$ cat src/rtl/shift_left_2.sv
// rtl/shift_left_2.sv - fixed logical left shift with combinational and registered outputs
//
// Purpose:
//   Shifts a WIDTH-bit word left by SHAMT bits with zero fill from the LSB end.
//   The top SHAMT bits are discarded. The design has no sign preservation and no rotate.
//   It converts word offsets and jump-target fields into byte offsets.
//   A one-cycle registered copy is provided for pipelined consumers.
//
// Parameters:
//   WIDTH  data width of input and outputs (default 32)
//   SHAMT  fixed shift amount, legal range 1..WIDTH-1 (default 2)
//
// Optional feature macro: SHIFTLEFT2_OVF_EN
//   When defined, this adds the lost-bit flag Ovf and its registered copy OvfQ.
//
// Ports:
//   clk        in   1      rising-edge clock
//   rst        in   1      synchronous active-high reset (clears registered outputs only)
//   ShiftIn    in   WIDTH  operand word
//   ShiftOut   out  WIDTH  combinational ShiftIn << SHAMT
//   Ovf        out  1      (SHIFTLEFT2_OVF_EN) high when any shifted-out bit is 1
//   OvfQ       out  1      (SHIFTLEFT2_OVF_EN) Ovf delayed one cycle
//   ShiftOutQ  out  WIDTH  ShiftOut delayed one cycle

module shift_left_2 #(
  parameter int WIDTH = 32,
  parameter int SHAMT = 2
) (
  input  logic             clk,
  input  logic             rst,
  input  logic [WIDTH-1:0] ShiftIn,
  output logic [WIDTH-1:0] ShiftOut,
`ifdef SHIFTLEFT2_OVF_EN
  output logic             Ovf,
  output logic             OvfQ,
`endif
  output logic [WIDTH-1:0] ShiftOutQ
);

  generate
    if (SHAMT < 1 || SHAMT > WIDTH - 1) begin : g_bad_shamt
      $error("shift_left_2: SHAMT must be in 1..WIDTH-1");
    end
  endgenerate

  // Low SHAMT bits are constant zero, so X/Z on ShiftIn never reaches them.
  assign ShiftOut = {ShiftIn[WIDTH-1-SHAMT:0], {SHAMT{1'b0}}};

  always_ff @(posedge clk) begin
    if (rst) begin
      ShiftOutQ <= '0;
    end else begin
      ShiftOutQ <= ShiftOut;
    end
  end

`ifdef SHIFTLEFT2_OVF_EN
  // Any set bit in the discarded field means the shifted value lost information.
  assign Ovf = |ShiftIn[WIDTH-1:WIDTH-SHAMT];

  always_ff @(posedge clk) begin
    if (rst) begin
      OvfQ <= 1'b0;
    end else begin
      OvfQ <= Ovf;
    end
  end
`else
  // The discarded top bits feed nothing when the overflow flag is not built.
  logic unused_top_bits;
  assign unused_top_bits = ^ShiftIn[WIDTH-1:WIDTH-SHAMT];
`endif

endmodule

$ cat config.mk
export PLATFORM = ihp-sg13g2
export DESIGN_NAME = shift_left_2
export DESIGN_NICKNAME = d
export VERILOG_FILES = /design/src/rtl/shift_left_2.sv
export SDC_FILE = /design/constraint.sdc
export NUM_CORES = 1
export LEC_CHECK = 0
export BUFFER_PORTS_ARGS = -buffer_cell sg13g2_buf_2
export CAP_MARGIN = 40
export CORE_MARGIN = 35
export CORE_UTILIZATION = 41
export DETAILED_ROUTE_END_ITERATION = 6
export PLACE_DENSITY_LB_ADDON = 0.25
export SKIP_CTS_REPAIR_TIMING = 1
export SYNTH_ARGS = -nofsm -noshare
export SYNTH_HDL_FRONTEND = slang
export SYNTH_SLANG_ARGS = --single-unit
$ cat constraint.sdc
create_clock -name clk -period 0.8 [get_ports clk]
set_input_delay 0.04 -clock clk [delete_from_list [all_inputs] [get_ports clk]]
set_output_delay 0.04 -clock clk [all_outputs]
set_load 0.005 [all_outputs]
---- After elaboration in Yosys (flattened, before gate mapping) ----
Cells that the tools add are included.
storage, ports and cells
  logic and storage cells ................. 2
  input port bits ......................... 34
  output and inout bits ................... 64
  flip-flop bits (word level) ............. 32

---- Depth between registers and ports, before layout ----
  depth after elaboration ................. 0
  depth in mapped cells ................... 2

---- Least setup slack after synthesis ----
OpenSTA, ideal clock, no wires.
  path type ............................... in2reg
  start ................................... input rst
  end ..................................... register ShiftOutQ[10]
  data required time ...................... 0.682 ns
  library setup time ...................... 0.118 ns
  data arrival time ....................... 0.150 ns
  slack ................................... 0.532 ns
  stages .................................. 2
  path through ............................ buf_8 -> nor2b_2
RTL lines
  what                    RTL line  RTL
  start: declaration      30        input logic rst,
  end signal: assignment  53        ShiftOutQ <= ShiftOut;
  end: declaration        37        output logic [WIDTH-1:0] ShiftOutQ
No word-level cell between the ends.

---- Worst setup path after layout ----
  start ................................... input ShiftIn[24]
  end ..................................... output ShiftOut[26]
RTL lines
  what                RTL line  RTL
  start: declaration  31        input logic [WIDTH-1:0] ShiftIn,
  end: declaration    32        output logic [WIDTH-1:0] ShiftOut,
No word-level cell between the ends.

==> flow_metrics.py <==
metrics = {
    "sta": {
        "setup_slack_ns": 0.184,
        "final-setup-viol-count": 0,
        "fin_crit_ns": 0.616,
        "drv_slew": 0,
        "tightest_slew_ns": 0.125,
        "post-route-period-util_pct": 77.0,
        "max_slew_margin_pct": 95.0,
        "fanout_violations": 0,
        "hold_viol_final": 0,
        "final.setup.tns_ns": 0,
        "max_freq_mhz": 1620,
        "rsz0062_at_grt": "no",
    },
    "floorplanning": {
        "tap_cells": 0,
        "dieArea_um2": 20400,
        "die_x_um": 143,
        "pin_count": 98,
        "die_y_um": 143,
        "row_count": 18,
        "initial_core_util_pct": 44.3,
        "core_um2": 4930,
    },
    "drt": {
        "route.metal3.wl_um": 3130,
        "metal2_length_um": 4000,
        "vias": 914,
        "drc": 0,
        "detail-route-antenna-nets": 0,
        "metal4_length_um": 25,
        "drt_first_pass_iters": 4,
        "vias_per_cell": 3.97,
        "drt_iter0_markers": 41,
        "wl_um": 7150,
        "post_drt_wl_per_cell_um": 31.1,
    },
    "grt": {
        "grt_overflow": 0,
        "grt_usage_pct": 4.26,
        "grt_pass1_vias": 875,
        "grt_pass1_wl_um": 8170,
        "antenna_found_initial": 0,
        "grt_max_degree": 9,
    },
    "clock_tree": {
        "cts_tree": "done",
        "ctsLongestPathBuffers": 2,
        "path_clk_slew_ns": 0.04,
        "clock-root-buffer": "buf_4",
        "cts_sinks": 30,
        "htree_levels": 3,
        "numCtsBuffers": 9,
    },
    "placement": {
        "dp_hpwl_um": 5710,
        "io_buffers": 91,
        "gp_congestion": 0.582,
        "dp_slack_ns": 0.283,
    },
    "pwr": {
        "seq_power_share_pct": 64.5,
        "p_comb_share_pct": 12.1,
        "p_int_mw": 2.77,
        "vdd_drop_max_uv": 9560,
        "clock_power_share_pct": 23.3,
        "powerDensity_nw_per_um2": 911,
        "leakagePower_nw": 117,
        "p_sw_uw": 504,
        "switching_share_pct": 15.4,
    },
    "finish": {
        "top_regs": "ShiftOutQ x30",
        "largest_reg_flops": 30,
        "num_antenna_cells": 0,
        "largest_register": "ShiftOutQ",
        "drive_gt1_share_pct": 57.8,
        "synthToLayoutAreaGrowth_pct": 64.4,
        "final_nets": 264,
    },
    "synthesis": {
        "syn-cell-area_um2": 2180,
        "avgSynthCellArea_um2": 22.0,
        "ys_seq_elements": 30,
        "netlist-cell-type-count": 6,
        "yosys_warnings": 1,
        "ys_seq_area_share_pct": 67.3,
        "netlist_instances": 99,
    },
    "critical_path": {
        "cpPeakStageDelay_ns": 0.37,
        "cp_common_cell": "buf_2",
        "required_ns": 0.76,
        "worst-path-max-fanout": 2,
        "crit_type": "input port to output port",
        "critPathCaptureType": "output port",
        "critPathArrivalTime_ns": 0.58,
        "worstSetupStartpointType": "input port",
        "cp_cell_sequence": "dlygate4sd3_1, buf_2, buf_2",
        "slowest_stage": "dlygate4sd3_1",
    },
    "run": {
        "cap_violations": 0,
    },
    "run_status": {
        "outcome": "finished, final reports clean",
    },
    "hold_path": {
        "hold_depth": 2,
        "hold_path_class": "input port to register",
    },
}
## kinds of logic after synthesis
family | share of synthesized area [%]
buf+inv | 14.5
flops | 67.3
simple gates | 17.5
other cells | 0.665
## cells in the final DEF (no fill, tap or decap)
| cell | n |
|---|---|
| buf_4 | 9 |
| buf_2 | 94 |
| dfrbpq_1 | 30 |
| nor2b_2 | 30 |
| buf_1 | 1 |
| inv_1 | 2 |
| tielo | 4 |
| tiehi | 30 |
| dlygate4sd3_1 | 30 |
## Yosys cell counts
cell / instances / area share, %
buf_1: 34 / 11
dfrbpq_1: 30 / 67
tiehi: 1 / 0.33
tielo: 1 / 0.33
buf_8: 3 / 3.2
nor2b_2: 30 / 17
## layer usage
metal | global-route usage, % | vias to the layer above | share of wire [%]
Metal2 | 10.2 | 390 | 56
Metal3 | 7.17 | 8 | 44
Metal4 | 0 | 0 | 0.35
Metal1 | - | 516 | -
Metal5 | 0 | - | 0
## worst paths after layout
check / endpoint / start
max: ShiftOut[26] / ShiftIn[24]
min: ShiftOutQ[20] / rst
## critical path: cells and delay by family
family	cells	cell delay [ns]
buf+inv	3	0.53
## through the flow
stage                     utilization (%)  std cells  area, um^2  hold slack, ns  total power, mW
after global placement               60.0        189        2960           0.210             2.43
after global routing                 72.8        230        3590         0.00432             3.40
after detailed placement             60.0        189        2960           0.210             2.44
final                                72.8        230        3590          0.0129             3.27
after floorplan                         -        131        2410           0.133             2.28
after CTS                            62.8        200        3100         -0.0168             3.21
## area by class of cell
| cell class | instances | area [um^2] |
|---|---|---|
| clock inverter | 2 | 10.9 |
| timing repair buffer | 125 | 1350 |
| fill | 223 | 1340 |
| clock buffer | 9 | 131 |
| sequential | 30 | 1470 |
| multi-input combinational | 30 | 381 |
| tie | 34 | 247 |
## power groups by stage
stage / sequential (mW) / clock, mW / combinational (mW)
finish: 2.11 / 0.763 / 0.397
global placement: 2.13 / 0 / 0.303
detailed placement: 2.13 / 0 / 0.309
CTS: 2.11 / 0.787 / 0.310
global route: 2.11 / 0.859 / 0.431
floorplan: 2.13 / 0 / 0.146
Power figures use the tool's default switching activity.
